==> config.mk <==
export PLATFORM = ihp-sg13g2
export DESIGN_NAME = stability_classifier_flat
export DESIGN_NICKNAME = d
export VERILOG_FILES = /design/src/rtl/stability_pkg.sv /design/src/rtl/stability_classifier_if.sv /design/src/rtl/event_hold_timer.sv /design/src/rtl/stability_classifier.sv /design/src/flat_wrapper.sv
export SDC_FILE = /design/constraint.sdc
export NUM_CORES = 1
export LEC_CHECK = 0
export CELL_PAD_IN_SITES_DETAIL_PLACEMENT = 1
export CELL_PAD_IN_SITES_GLOBAL_PLACEMENT = 1
export CORE_ASPECT_RATIO = 2
export CORE_MARGIN = 22
export CORE_UTILIZATION = 54
export DETAILED_ROUTE_END_ITERATION = 7
export DONT_BUFFER_PORTS = 1
export HOLD_SLACK_MARGIN = 0.02
export PLACE_DENSITY = 0.95
export SYNTH_ARGS = -nofsm -noshare
export SYNTH_HDL_FRONTEND = slang
export SYNTH_SLANG_ARGS = --single-unit
==> constraint.sdc <==
create_clock -name clk -period 3.6 [get_ports clk]
set_input_delay 0.72 -clock clk [delete_from_list [all_inputs] [get_ports clk]]
set_output_delay 0.72 -clock clk [all_outputs]
set_load 0.01 [all_outputs]
==> src/rtl/stability_pkg.sv <==
// stability_pkg: classifier state encoding and LED colour commands
package stability_pkg;
   typedef enum logic [1:0] {
      ST_IDLE   = 2'd0,
      ST_STABLE = 2'd1,
      ST_WARN   = 2'd2,
      ST_CRIT   = 2'd3
   } state_t;
   localparam logic [2:0] COL_BLUE   = 3'b001;
   localparam logic [2:0] COL_GREEN  = 3'b010;
   localparam logic [2:0] COL_YELLOW = 3'b110;
   localparam logic [2:0] COL_RED    = 3'b100;
   function automatic logic [2:0] color_of(input state_t s);
      return s == ST_CRIT ? COL_RED : s == ST_WARN ? COL_YELLOW : s == ST_STABLE ? COL_GREEN : COL_BLUE;
   endfunction
endpackage

==> src/rtl/stability_classifier_if.sv <==
// stability_classifier_if: error-sample/event inputs and LED driver command outputs
interface stability_classifier_if;
   logic       sample_valid;
   logic [7:0] error_mag;
   logic       event_pulse;
   logic [2:0] color_sel;
   logic       blink_en;
   logic [1:0] level;
   logic       level_chg;
   modport master (output sample_valid, error_mag, event_pulse, input color_sel, blink_en, level, level_chg);
   modport slave (input sample_valid, error_mag, event_pulse, output color_sel, blink_en, level, level_chg);
endinterface

==> src/rtl/event_hold_timer.sv <==
// event_hold_timer: reloadable down-counter, active while nonzero
module event_hold_timer #(
   parameter int EVENT_HOLD = 50_000_000
) (
   input  logic clk,
   input  logic rst,
   input  logic load,
   output logic active
);
   localparam int HW = $clog2(EVENT_HOLD) + 1;
   localparam logic [HW-1:0] HOLD = HW'(EVENT_HOLD);
   logic [HW-1:0] hold_cnt;
   always_ff @(posedge clk)
      hold_cnt <= rst ? '0 : load ? HOLD : hold_cnt != '0 ? hold_cnt - 1'b1 : '0;
   always_comb active = hold_cnt != '0;
endmodule

==> src/rtl/stability_classifier.sv <==
// stability_classifier: hysteretic error-level FSM producing LED colour/blink commands
module stability_classifier import stability_pkg::*; #(
   parameter int WARN_HI      = 64,
   parameter int WARN_LO      = 48,
   parameter int CRIT_HI      = 160,
   parameter int CRIT_LO      = 128,
   parameter int ESC_CNT      = 4,
   parameter int DESC_CNT     = 8,
   parameter int EVENT_HOLD   = 50_000_000,
   parameter int IDLE_TIMEOUT = 100_000_000
) (
   input logic clk,
   input logic rst,
   stability_classifier_if.slave bus
);
   if (!(WARN_LO <= WARN_HI && WARN_HI <= CRIT_LO && CRIT_LO <= CRIT_HI && CRIT_HI <= 255 &&
         ESC_CNT >= 1 && DESC_CNT >= 1)) begin : g_bad_params
      $error("stability_classifier: thresholds must be ordered and counts >= 1");
   end
   localparam int UW = $clog2(ESC_CNT) + 1;
   localparam int DW = $clog2(DESC_CNT) + 1;
   localparam int IW = $clog2(IDLE_TIMEOUT) + 1;
   localparam logic [7:0] T_WHI = 8'(WARN_HI);
   localparam logic [7:0] T_WLO = 8'(WARN_LO);
   localparam logic [7:0] T_CHI = 8'(CRIT_HI);
   localparam logic [7:0] T_CLO = 8'(CRIT_LO);
   localparam logic [UW-1:0] ESC  = UW'(ESC_CNT);
   localparam logic [DW-1:0] DESC = DW'(DESC_CNT);
   localparam logic [IW-1:0] IT   = IW'(IDLE_TIMEOUT);
   state_t state, state_n;
   logic [UW-1:0] up_cnt, up_n, up_inc;
   logic [DW-1:0] dn_cnt, dn_n, dn_inc;
   logic [IW-1:0] idle_cnt, idle_n;
   logic ge_warn, ge_crit, lt_warn, lt_crit, hold_active;
   event_hold_timer #(.EVENT_HOLD(EVENT_HOLD)) u_hold (
      .clk    (clk),
      .rst    (rst),
      .load   (bus.event_pulse),
      .active (hold_active)
   );
   always_comb begin
      ge_warn = bus.error_mag >= T_WHI;
      ge_crit = bus.error_mag >= T_CHI;
      lt_warn = bus.error_mag < T_WLO;
      lt_crit = bus.error_mag < T_CLO;
      up_inc = &up_cnt ? up_cnt : up_cnt + 1'b1;
      dn_inc = &dn_cnt ? dn_cnt : dn_cnt + 1'b1;
      up_n = up_cnt;
      dn_n = dn_cnt;
      state_n = state;
      idle_n = (state == ST_IDLE || bus.sample_valid) ? '0 : &idle_cnt ? idle_cnt : idle_cnt + 1'b1;
      if (bus.sample_valid) begin
         case (state)
            ST_IDLE:   state_n = ge_crit ? ST_CRIT : ge_warn ? ST_WARN : ST_STABLE;
            ST_STABLE: up_n = ge_warn ? up_inc : '0;
            ST_WARN: begin
               up_n = ge_crit ? up_inc : '0;
               dn_n = lt_warn ? dn_inc : '0;
            end
            default:   dn_n = lt_crit ? dn_inc : '0;
         endcase
         if (state == ST_STABLE && up_n == ESC) state_n = ST_WARN;
         if (state == ST_WARN && up_n == ESC) state_n = ST_CRIT;
         if (state == ST_WARN && dn_n == DESC) state_n = ST_STABLE;
         if (state == ST_CRIT && dn_n == DESC) state_n = ST_WARN;
      end else if (state != ST_IDLE && idle_n == IT) begin
         state_n = ST_IDLE;
      end
      if (state_n != state) begin
         up_n = '0;
         dn_n = '0;
         idle_n = '0;
      end
   end
   always_ff @(posedge clk) begin
      if (rst) begin
         state         <= ST_IDLE;
         up_cnt        <= '0;
         dn_cnt        <= '0;
         idle_cnt      <= '0;
         bus.color_sel <= COL_BLUE;
         bus.blink_en  <= 1'b0;
         bus.level     <= 2'd0;
         bus.level_chg <= 1'b0;
      end else begin
         state         <= state_n;
         up_cnt        <= up_n;
         dn_cnt        <= dn_n;
         idle_cnt      <= idle_n;
         bus.color_sel <= color_of(state);
         bus.blink_en  <= hold_active || state == ST_CRIT;
         bus.level     <= state;
         bus.level_chg <= bus.level != state;
      end
   end
endmodule

==> src/flat_wrapper.sv <==
// flat-port wrapper written by rule: the top's interface ports become plain ports
module stability_classifier_flat import stability_pkg::*;
#(
   parameter int WARN_HI      = 64,
   parameter int WARN_LO      = 48,
   parameter int CRIT_HI      = 160,
   parameter int CRIT_LO      = 128,
   parameter int ESC_CNT      = 4,
   parameter int DESC_CNT     = 8,
   parameter int EVENT_HOLD   = 50_000_000,
   parameter int IDLE_TIMEOUT = 100_000_000
)
  (clk, rst, bus_sample_valid, bus_error_mag, bus_event_pulse, bus_color_sel, bus_blink_en, bus_level, bus_level_chg);
  stability_classifier_if bus_i ();
  input logic clk;
  input logic rst;
  input wire logic [$bits(bus_i.sample_valid)-1:0] bus_sample_valid;
  input wire logic [$bits(bus_i.error_mag)-1:0] bus_error_mag;
  input wire logic [$bits(bus_i.event_pulse)-1:0] bus_event_pulse;
  output wire logic [$bits(bus_i.color_sel)-1:0] bus_color_sel;
  output wire logic [$bits(bus_i.blink_en)-1:0] bus_blink_en;
  output wire logic [$bits(bus_i.level)-1:0] bus_level;
  output wire logic [$bits(bus_i.level_chg)-1:0] bus_level_chg;
  assign bus_i.sample_valid = bus_sample_valid;
  assign bus_i.error_mag = bus_error_mag;
  assign bus_i.event_pulse = bus_event_pulse;
  assign bus_color_sel = bus_i.color_sel;
  assign bus_blink_en = bus_i.blink_en;
  assign bus_level = bus_i.level;
  assign bus_level_chg = bus_i.level_chg;
  stability_classifier #(.WARN_HI(WARN_HI), .WARN_LO(WARN_LO), .CRIT_HI(CRIT_HI), .CRIT_LO(CRIT_LO), .ESC_CNT(ESC_CNT), .DESC_CNT(DESC_CNT), .EVENT_HOLD(EVENT_HOLD), .IDLE_TIMEOUT(IDLE_TIMEOUT)) u_core (.clk(clk), .rst(rst), .bus(bus_i));
endmodule
==> ihp-sg13g2_excerpts/config.mk <==
# Some lines of ihp-sg13g2/config.mk
# The design's config.mk overrides what is set with ?=.
export DONT_USE_CELLS += \
sg13g2_lgcp_1 \
sg13g2_sighold \
sg13g2_slgcp_1 \
sg13g2_dfrbp_2
export IO_PLACER_V ?= Metal2
export IO_PLACER_H ?= Metal3
export MIN_ROUTING_LAYER    ?= Metal2
export MAX_ROUTING_LAYER    ?= Metal5
==> ihp-sg13g2_excerpts/tech.lef <==
# Some lines of ihp-sg13g2/lef/sg13g2_tech.lef
LAYER Metal1
  TYPE ROUTING ;
  DIRECTION HORIZONTAL ;
  PITCH 0.42 ;
  WIDTH 0.16 ;
END Metal1
LAYER Metal2
  TYPE ROUTING ;
  DIRECTION VERTICAL ;
  PITCH 0.48 ;
  WIDTH 0.20 ;
END Metal2
LAYER Metal3
  TYPE ROUTING ;
  DIRECTION HORIZONTAL ;
  PITCH 0.42 ;
  WIDTH 0.20 ;
END Metal3
LAYER Metal4
  TYPE ROUTING ;
  DIRECTION VERTICAL ;
  PITCH 0.48 ;
  WIDTH 0.20 ;
END Metal4
LAYER Metal5
  TYPE ROUTING ;
  DIRECTION HORIZONTAL ;
  PITCH 0.42 ;
  WIDTH 0.20 ;
END Metal5
# Some lines of ihp-sg13g2/lef/sg13g2_stdcell.lef
SITE CoreSite
  CLASS CORE ;
  SIZE 0.48 BY 3.78 ;
END CoreSite
==> ihp-sg13g2_excerpts/setRC.tcl <==
# Some lines of ihp-sg13g2/setRC.tcl
# Resistance in kohm and capacitance in pF, per um of wire. Final timing uses extracted values instead.
set_layer_rc -layer Metal2 -resistance 2.53519E-03 -capacitance 1.69121E-04
set_layer_rc -layer Metal3 -resistance 1.54329E-03 -capacitance 1.82832E-04
set_layer_rc -layer Metal4 -resistance 6.31424E-04 -capacitance 1.66454E-04
set_layer_rc -layer Metal5 -resistance 6.84051E-04 -capacitance 8.57431E-05
set_wire_rc -signal -resistance 2.07259E-03 -capacitance 1.73072E-04
set_wire_rc -clock -resistance 2.48603E-03 -capacitance 1.44812E-04
==> ihp-sg13g2_excerpts/cells.lib <==
/* Excerpt of the cell library that the flow read, with its values unchanged. It holds, for a
   selection of cell families, the type with the most instances after synthesis. Some cells of the
   worst setup path after synthesis are included. Some of that path's arcs have their delay table,
   with only the index points near the path's slews and loads. Where several tables fit an arc's
   edges, the slowest sets its delay; tables that set no delay on this path are left out. The other
   tables are samples, cut to their first index points. Other cells, attributes and tables are
   omitted. */
/* ihp-sg13g2/lib/sg13g2_stdcell_typ_1p20V_25C.lib */
library (sg13g2_stdcell_typ_1p20V_25C) {
  delay_model : table_lookup;
  capacitive_load_unit (1,pf);
  leakage_power_unit : "1pW";
  time_unit : "1ns";
  voltage_unit : "1V";
  input_threshold_pct_fall : 50;
  input_threshold_pct_rise : 50;
  nom_temperature : 25;
  nom_voltage : 1.2;
  output_threshold_pct_fall : 50;
  output_threshold_pct_rise : 50;
  slew_lower_threshold_pct_fall : 20;
  slew_lower_threshold_pct_rise : 20;
  slew_upper_threshold_pct_fall : 80;
  slew_upper_threshold_pct_rise : 80;
  operating_conditions (sg13g2_stdcell_typ_1p20V_25C) {
    process : 1;
    temperature : 25;
    voltage : 1.2;
  }
  power_lut_template (POWER_7x7ds1) {
    variable_1 : input_transition_time;
    variable_2 : total_output_net_capacitance;
  }
  lu_table_template (TIMING_DELAY_7x7ds1) {
    variable_1 : input_net_transition;
    variable_2 : total_output_net_capacitance;
  }
  power_lut_template (passive_POWER_7x1ds1) {
    variable_1 : input_transition_time;
  }
  cell (sg13g2_a21oi_1) {
    area : 9.072;
    cell_leakage_power : 114.477;
    pin (Y) {
      direction : "output";
      function : "!((A1*A2)+B1)";
      internal_power () {
        related_pin : "B1";
        rise_power (POWER_7x7ds1) {
          index_1 ("0.0186, 0.0966, 0.174");
          index_2 ("0.001, 0.0234, 0.039");
          values ( \
            "0.00220478, 0.00264468, 0.0026041", \
            "0.00214634, 0.00240001, 0.00244723", \
            "0.00229774, 0.00232475, 0.00238325" \
          );
        }
      }
    }
    pin (A1) {
      direction : "input";
      capacitance : 0.00301392;
      rise_capacitance : 0.00298592;
      fall_capacitance : 0.00304192;
    }
    pin (A2) {
      direction : "input";
      capacitance : 0.00304949;
      rise_capacitance : 0.00309582;
      fall_capacitance : 0.00300316;
    }
    pin (B1) {
      direction : "input";
      capacitance : 0.00287829;
      rise_capacitance : 0.0029488;
      fall_capacitance : 0.00280779;
    }
  }
  cell (sg13g2_a221oi_1) {
    area : 14.5152;
    pin (Y) {
      direction : "output";
      function : "!((A1*A2)+(B1*B2)+C1)";
      timing () {
        related_pin : "A2";
        timing_sense : negative_unate;
        timing_type : combinational;
        when : "(A1 * B1 * !B2 * !C1)";
        cell_rise (TIMING_DELAY_7x7ds1) {
          index_1 ("0.0186, 0.0966");
          index_2 ("0.001, 0.0234");
          values ( \
            "0.118621, 0.318279", \
            "0.148888, 0.349803" \
          );
        }
      }
    }
    pin (A1) {
      direction : "input";
      capacitance : 0.00296655;
      rise_capacitance : 0.00294125;
      fall_capacitance : 0.00299185;
    }
    pin (A2) {
      direction : "input";
      capacitance : 0.00300247;
      rise_capacitance : 0.00305076;
      fall_capacitance : 0.00295419;
    }
    pin (B1) {
      direction : "input";
      capacitance : 0.00292453;
      rise_capacitance : 0.00291621;
      fall_capacitance : 0.00293285;
    }
    pin (B2) {
      direction : "input";
      capacitance : 0.00302059;
      rise_capacitance : 0.00308525;
      fall_capacitance : 0.00295594;
    }
    pin (C1) {
      direction : "input";
      capacitance : 0.0028559;
      rise_capacitance : 0.00293337;
      fall_capacitance : 0.00277843;
    }
  }
  cell (sg13g2_a22oi_1) {
    area : 10.8486;
    pin (Y) {
      direction : "output";
      function : "!((A1*A2)+(B1*B2))";
      timing () {
        related_pin : "A1";
        timing_sense : negative_unate;
        timing_type : combinational;
        when : "(A2 * B1)";
        cell_fall (TIMING_DELAY_7x7ds1) {
          index_1 ("0.0186, 0.0966, 0.174");
          index_2 ("0.001, 0.0234");
          values ( \
            "0.0444888, 0.13967", \
            "0.0760862, 0.181709", \
            "0.0964667, 0.219119" \
          );
        }
      }
    }
    pin (A1) {
      direction : "input";
      capacitance : 0.00310361;
      rise_capacitance : 0.00308057;
      fall_capacitance : 0.00312665;
    }
    pin (A2) {
      direction : "input";
      capacitance : 0.00309569;
      rise_capacitance : 0.00314706;
      fall_capacitance : 0.00304433;
    }
    pin (B1) {
      direction : "input";
      capacitance : 0.00303787;
      rise_capacitance : 0.00317505;
      fall_capacitance : 0.0029007;
    }
    pin (B2) {
      direction : "input";
      capacitance : 0.00301539;
      rise_capacitance : 0.00307879;
      fall_capacitance : 0.002952;
    }
  }
  cell (sg13g2_buf_2) {
    area : 9.072;
    pin (X) {
      direction : "output";
      function : "A";
      timing () {
        related_pin : "A";
        timing_sense : positive_unate;
        timing_type : combinational;
        cell_rise (TIMING_DELAY_7x7ds1) {
          index_1 ("0.0186, 0.0966");
          index_2 ("0.001, 0.0468");
          values ( \
            "0.0560683, 0.126202", \
            "0.0935084, 0.164723" \
          );
        }
      }
    }
    pin (A) {
      direction : "input";
      capacitance : 0.00261926;
      rise_capacitance : 0.002663;
      fall_capacitance : 0.00257552;
    }
  }
  cell (sg13g2_dfrbpq_1) {
    area : 48.9888;
    cell_leakage_power : 510.516;
    pin (Q) {
      direction : "output";
      function : "IQ";
    }
    pin (CLK) {
      direction : "input";
      capacitance : 0.00276968;
      rise_capacitance : 0.00296935;
      fall_capacitance : 0.00253673;
      internal_power () {
        rise_power (passive_POWER_7x1ds1) {
          index_1 ("0.0186, 0.0966, 0.174");
          values ( \
            "0.0110468, 0.0106605, 0.0106869" \
          );
        }
      }
    }
    pin (D) {
      direction : "input";
      capacitance : 0.00141962;
      rise_capacitance : 0.00140953;
      fall_capacitance : 0.00142972;
    }
    pin (RESET_B) {
      direction : "input";
      capacitance : 0.00508666;
      rise_capacitance : 0.00509659;
      fall_capacitance : 0.00507838;
    }
    ff (IQ,IQN) {
      clear : "RESET_B'";
      clocked_on : "CLK";
      next_state : "D";
    }
  }
  cell (sg13g2_nand2_1) {
    area : 7.2576;
    pin (Y) {
      direction : "output";
      function : "!(A*B)";
      timing () {
        related_pin : "B";
        timing_sense : negative_unate;
        timing_type : combinational;
        cell_rise (TIMING_DELAY_7x7ds1) {
          index_1 ("0.0186, 0.0966, 0.174");
          index_2 ("0.001, 0.0234");
          values ( \
            "0.0264791, 0.090237", \
            "0.0522366, 0.133473", \
            "0.0659379, 0.1681" \
          );
        }
      }
    }
    pin (A) {
      direction : "input";
      capacitance : 0.00288593;
      rise_capacitance : 0.00292764;
      fall_capacitance : 0.00284422;
    }
    pin (B) {
      direction : "input";
      capacitance : 0.00297812;
      rise_capacitance : 0.00309603;
      fall_capacitance : 0.0028602;
    }
  }
  cell (sg13g2_nor2_1) {
    area : 7.2576;
    cell_leakage_power : 82.9235;
    pin (Y) {
      direction : "output";
      function : "!(A+B)";
    }
    pin (A) {
      direction : "input";
      capacitance : 0.00304068;
      rise_capacitance : 0.00301218;
      fall_capacitance : 0.00306918;
    }
    pin (B) {
      direction : "input";
      capacitance : 0.00291906;
      rise_capacitance : 0.00299277;
      fall_capacitance : 0.00284534;
    }
  }
  cell (sg13g2_nor3_1) {
    area : 9.072;
    pin (Y) {
      direction : "output";
      function : "!(A+B+C)";
      timing () {
        related_pin : "A";
        timing_sense : negative_unate;
        timing_type : combinational;
        cell_fall (TIMING_DELAY_7x7ds1) {
          index_1 ("0.0966, 0.174, 0.3294");
          index_2 ("0.001, 0.0234, 0.039");
          values ( \
            "0.0590057, 0.125673, 0.161481", \
            "0.0774816, 0.161785, 0.203353", \
            "0.102843, 0.216692, 0.26917" \
          );
        }
      }
    }
    pin (A) {
      direction : "input";
      capacitance : 0.00301098;
      rise_capacitance : 0.00297013;
      fall_capacitance : 0.00305182;
    }
    pin (B) {
      direction : "input";
      capacitance : 0.00302226;
      rise_capacitance : 0.00301265;
      fall_capacitance : 0.00303188;
    }
    pin (C) {
      direction : "input";
      capacitance : 0.00289876;
      rise_capacitance : 0.00297618;
      fall_capacitance : 0.00282134;
    }
  }
}
== Use of the excerpt's cells after synthesis ==
Instances and area
  dfrbpq_1: number 70, total area 3429.2 um2
  a21oi_1: number 45, total area 408.2 um2
  nor2_1: number 40, total area 290.3 um2
  nand2_1: number 27, total area 196.0 um2
  nor3_1: number 25, total area 226.8 um2
  a22oi_1: number 6, total area 65.1 um2
  buf_2: number 5, total area 45.4 um2
  a221oi_1: number 3, total area 43.5 um2
  types not in the excerpt (23): number 220, total area 2333.3 um2
  all cells: number 441, total area 7037.8 um2

== Slew, load and delay along the worst setup path after synthesis ==
Ideal clock, no wire load.
Launch
  kind: input to register
  arrival at the input port: 0.7200 ns
Arc by arc
  a21o_1: pins A2 to X, edge in and out fall to fall, slew at the input 0.0000 ns, fanout 1, load capacitance 0.0030 pF, cell delay 0.0988 ns
  a21oi_1: pins A2 to Y, edge in and out fall to rise, slew at the input 0.0274 ns, fanout 6, load capacitance 0.0172 pF, cell delay 0.1536 ns
  a22oi_1: pins A1 to Y, edge in and out rise to fall, slew at the input 0.1680 ns, fanout 1, load capacitance 0.0030 pF, cell delay 0.1055 ns
  a221oi_1: pins A2 to Y, edge in and out fall to rise, slew at the input 0.0699 ns, fanout 2, load capacitance 0.0061 pF, cell delay 0.1844 ns
  a221oi_1: pins A2 to Y, edge in and out rise to fall, slew at the input 0.1466 ns, fanout 3, load capacitance 0.0085 pF, cell delay 0.1408 ns
  nand2_1: pins B to Y, edge in and out fall to rise, slew at the input 0.1079 ns, fanout 1, load capacitance 0.0027 pF, cell delay 0.0605 ns
  buf_2: pins A to X, edge in and out rise to rise, slew at the input 0.0422 ns, fanout 8, load capacitance 0.0228 pF, cell delay 0.1009 ns
  buf_1: pins A to X, edge in and out rise to rise, slew at the input 0.0580 ns, fanout 10, load capacitance 0.0296 pF, cell delay 0.1497 ns
  nor3_1: pins A to Y, edge in and out rise to fall, slew at the input 0.1287 ns, fanout 1, load capacitance 0.0014 pF, cell delay 0.0681 ns
At the end point
  arrival: 1.7824 ns
  data required time: 3.4744 ns
  setup slack: 1.6921 ns

==> results.yml <==
sta:
  slew_viol_final: 0
  setup_viol_count_final: 0
  drv_fanout: 1
  fin_worst_skew_ns: 0.00941
  period_minus_slack_ns: 2.55
  relSlewSlack_pct: 79.4
  fin_tns_setup_ns: 0
  worst_pin_slew_ns: 0.517
  period_share_pct: 70.9
  rsz0062_at_grt: "false"
  setup_slack_ns: 1.05
  hold_violations: 0
  fmax_mhz: 392
critical_path:
  critPathTopFamily: "simple AND/OR/NAND/NOR gates"
  crit_cells: 9
  cp.required_ns: 3.77
  cp.buffers_inverters: 2
  crit_type: "reg -> reg"
  r2r-end: "u_core.idle_cnt[20]"
  arrival_ns: 2.72
  crit_start: "u_core.idle_cnt[0]"
  path_cells: "nand3_1, nor4_2, buf_1, and4_1, xor2_1, nand3_1, nor3_1, buf_1, nor3_1"
  timing.rr.start: "u_core.idle_cnt[0]"
  path_max_fanout: 7
  endpoint: "u_core.idle_cnt[20]"
  worstRegToRegCells: 9
  start_kind: "register"
  crit_slowest_cell: "nor3_1"
  end_kind: "register"
  r2r_setup_slack_ns: 1.05
  max_stage_delay_ns: 0.44
power:
  p_total_mw: 2.21
  p_per_area_nw_per_um2: 270
  power.leakage_nw: 272
  vdd_drop_max_uv: 2170
route:
  drc: 0
  drt_iter0_drc: 172
  drt_wl_total_mm: 13.7
  firstDrtPassIters: 4
  drt-wirelength-per-cell_microns: 26.2
  avgViaCountPerCell: 6.35
  final_antenna_net_count: 0
  vias: 3330
global_route:
  track_usage_pct: 7.87
  grt_pass1_wl_mm: 22.0
  antenna_found_initial: 0
  grt-ovfl-total: 0
  grt_max_degree: 17
  grt_pass1_vias: 3244
logic_synthesis:
  synth.most_common_cell: "dfrbpq_1"
  synth_top_cell_by_area: "dfrbpq_1"
  avgSynthCellArea_sq_um: 16.0
  synth.distinct_cells: 31
  syn-instance-count: 441
  yosysTopAreaCellShare_pct: 48.7
  ys_seq_area_share_pct: 48.7
  synthTopCellsByArea: "dfrbpq_1, a21oi_1, xnor2_1"
  ys_top_cells_by_count: "dfrbpq_1, a21oi_1, nor2_1, nand2_1, nor3_1"
  netlist_area_sq_um: 7040
  synth-seq-cells: 70
  yosys_warnings: 1
  synth_ff_type: "dfrbpq_1"
clock_network:
  cts_max_level: 4
  clockBufferDepth: 2
  postCtsSetupRepairBufs: 0
  ctsHoldBuffers: 0
  cts_resized: 0
  clkSinkCount: 70
  cts_tree: "done"
  clk_pin_slew_ns: 0.03
  clk_latency_ns: 0.30
  cts_made_buffers: 17
  clk_root_buffer_cell: "buf_8"
placement:
  port_buffers: 0
  dp_slack_ns: 1.08
  routabilityCongestion: 0.483
  place_area_sq_um: 7400
  post-dp-hpwl_mm: 10.5
finish:
  nFillCells: 825
  fin_area_sq_um: 8200
  drive_above_1_share_pct: 4.20
  final_nets: 528
  antenna_cells: 0
  area_growth_pct: 16.6
die:
  die_height_microns: 205
  dieArea_sq_um: 25600
  tap_cells: 0
  start_util_pct: 55.0
  io_pins: 19
  placementRows: 42
  coreArea_sq_um: 12800
  die_x_microns: 125
status:
  status: "finished with violations"
  violations: "max-fanout violations"
min_path:
  hold_path.class: "reg -> reg"
job:
  drv_cap: 0
layout make-up:
type,count,area (sq um),area share (%)
Multi-Input combinational cell,322,3240,39.5
Timing Repair Buffer,16,116,1.42
Inverter,19,103,1.26
Tie cell,70,508,6.19
Clock buffer,17,749,9.14
Sequential cell,70,3430,41.8
Clock inverter,10,54.4,0.664
registers in the layout, indices dropped and copies added (netlist names):
register	flops
u_core.bus.level	2
u_core.bus.blink_en	1
u_core.bus.level_chg	1
u_core.u_hold.hold_cnt	27
u_core.bus.color_sel	2
u_core.up_cnt	3
u_core.state	2
u_core.dn_cnt	4
u_core.idle_cnt	28
cell families (layout without fill, tap and decap cells):
family	count (synthesis)	in the layout	synth area share, %
multiplexers	5	5	1.29
other	1	70	0.103
flip-flops	70	70	48.7
AND/OR/NAND/NOR	203	203	26.9
buffers and inverters	48	62	5.10
XOR/XNOR	33	33	6.81
AO/OA/AOI/OAI	81	81	11.1
worst min-delay path by stage:
stage / start / end / slack [ns] / cells past startpoint
2_1_floorplan: u_core.u_hold.hold_cnt[26] / u_core.u_hold.hold_cnt[26] / 0.26 / 2
3_3_place_gp: u_core.u_hold.hold_cnt[26] / u_core.u_hold.hold_cnt[26] / 0.27 / 2
3_5_place_dp: u_core.u_hold.hold_cnt[26] / u_core.u_hold.hold_cnt[26] / 0.29 / 2
4_1_cts: u_core.u_hold.hold_cnt[26] / u_core.u_hold.hold_cnt[26] / 0.29 / 2
5_1_grt: u_core.u_hold.hold_cnt[26] / u_core.u_hold.hold_cnt[26] / 0.31 / 2
6_report: u_core.u_hold.hold_cnt[26] / u_core.u_hold.hold_cnt[26] / 0.29 / 2
tightest hold or removal path, stage by stage, from the launching register on:
cell and delay, ns:
dfrbpq_1 0.18, nand2_1 0.04, a21oi_1 0.03
routing by layer:
| layer | vias up | global-route usage [%] | wire length [microns] |
|---|---|---|---|
| Metal5 | - | 0 | 0 |
| Metal4 | 0 | 0.408 | 786 |
| Metal3 | 100 | 7.56 | 3750 |
| Metal2 | 1556 | 26.1 | 9210 |
| Metal1 | 1674 | - | - |
report_power, final:
group / switching (mW) / internal [mW]
logic: 0.0891 / 0.0517
registers: 0.0266 / 1.10
clock network: 0.272 / 0.672
total: 0.388 / 1.83
layout by cell type, fill, tap and decap left out:
cell type	Yosys	final
dfrbpq_1	70	70
tiehi	1	70
a21oi_1	45	45
nor2_1	40	40
inv_1	19	29
nand2_1	27	27
nor3_1	25	25
o21ai_1	22	22
xnor2_1	22	22
nand3_1	21	21
buf_16	0	16
buf_1	19	16
nor2b_1	14	14
nor4_1	14	14
nand4_1	13	13
xor2_1	11	11
and2_1	10	10
or2_1	9	9
nand2b_1	8	8
a22oi_1	6	6
or3_1	5	5
mux2_1	5	5
a21o_1	5	5
nor4_2	4	4
or4_1	4	4
and3_1	4	4
nand3b_1	3	3
a221oi_1	3	3
nand2_2	1	1
and4_1	1	1
buf_8	0	1
through the flow:
step	hold WS [ns]	std cells	utilization, %
floorplan	0.259	510	-
detailed placement	0.285	497	57.8
global placement	0.268	497	57.8
finish	0.292	524	64.1
global route	0.311	524	64.1
CTS	0.293	524	64.1
Note: power is estimated with default switching activity, not from simulation.
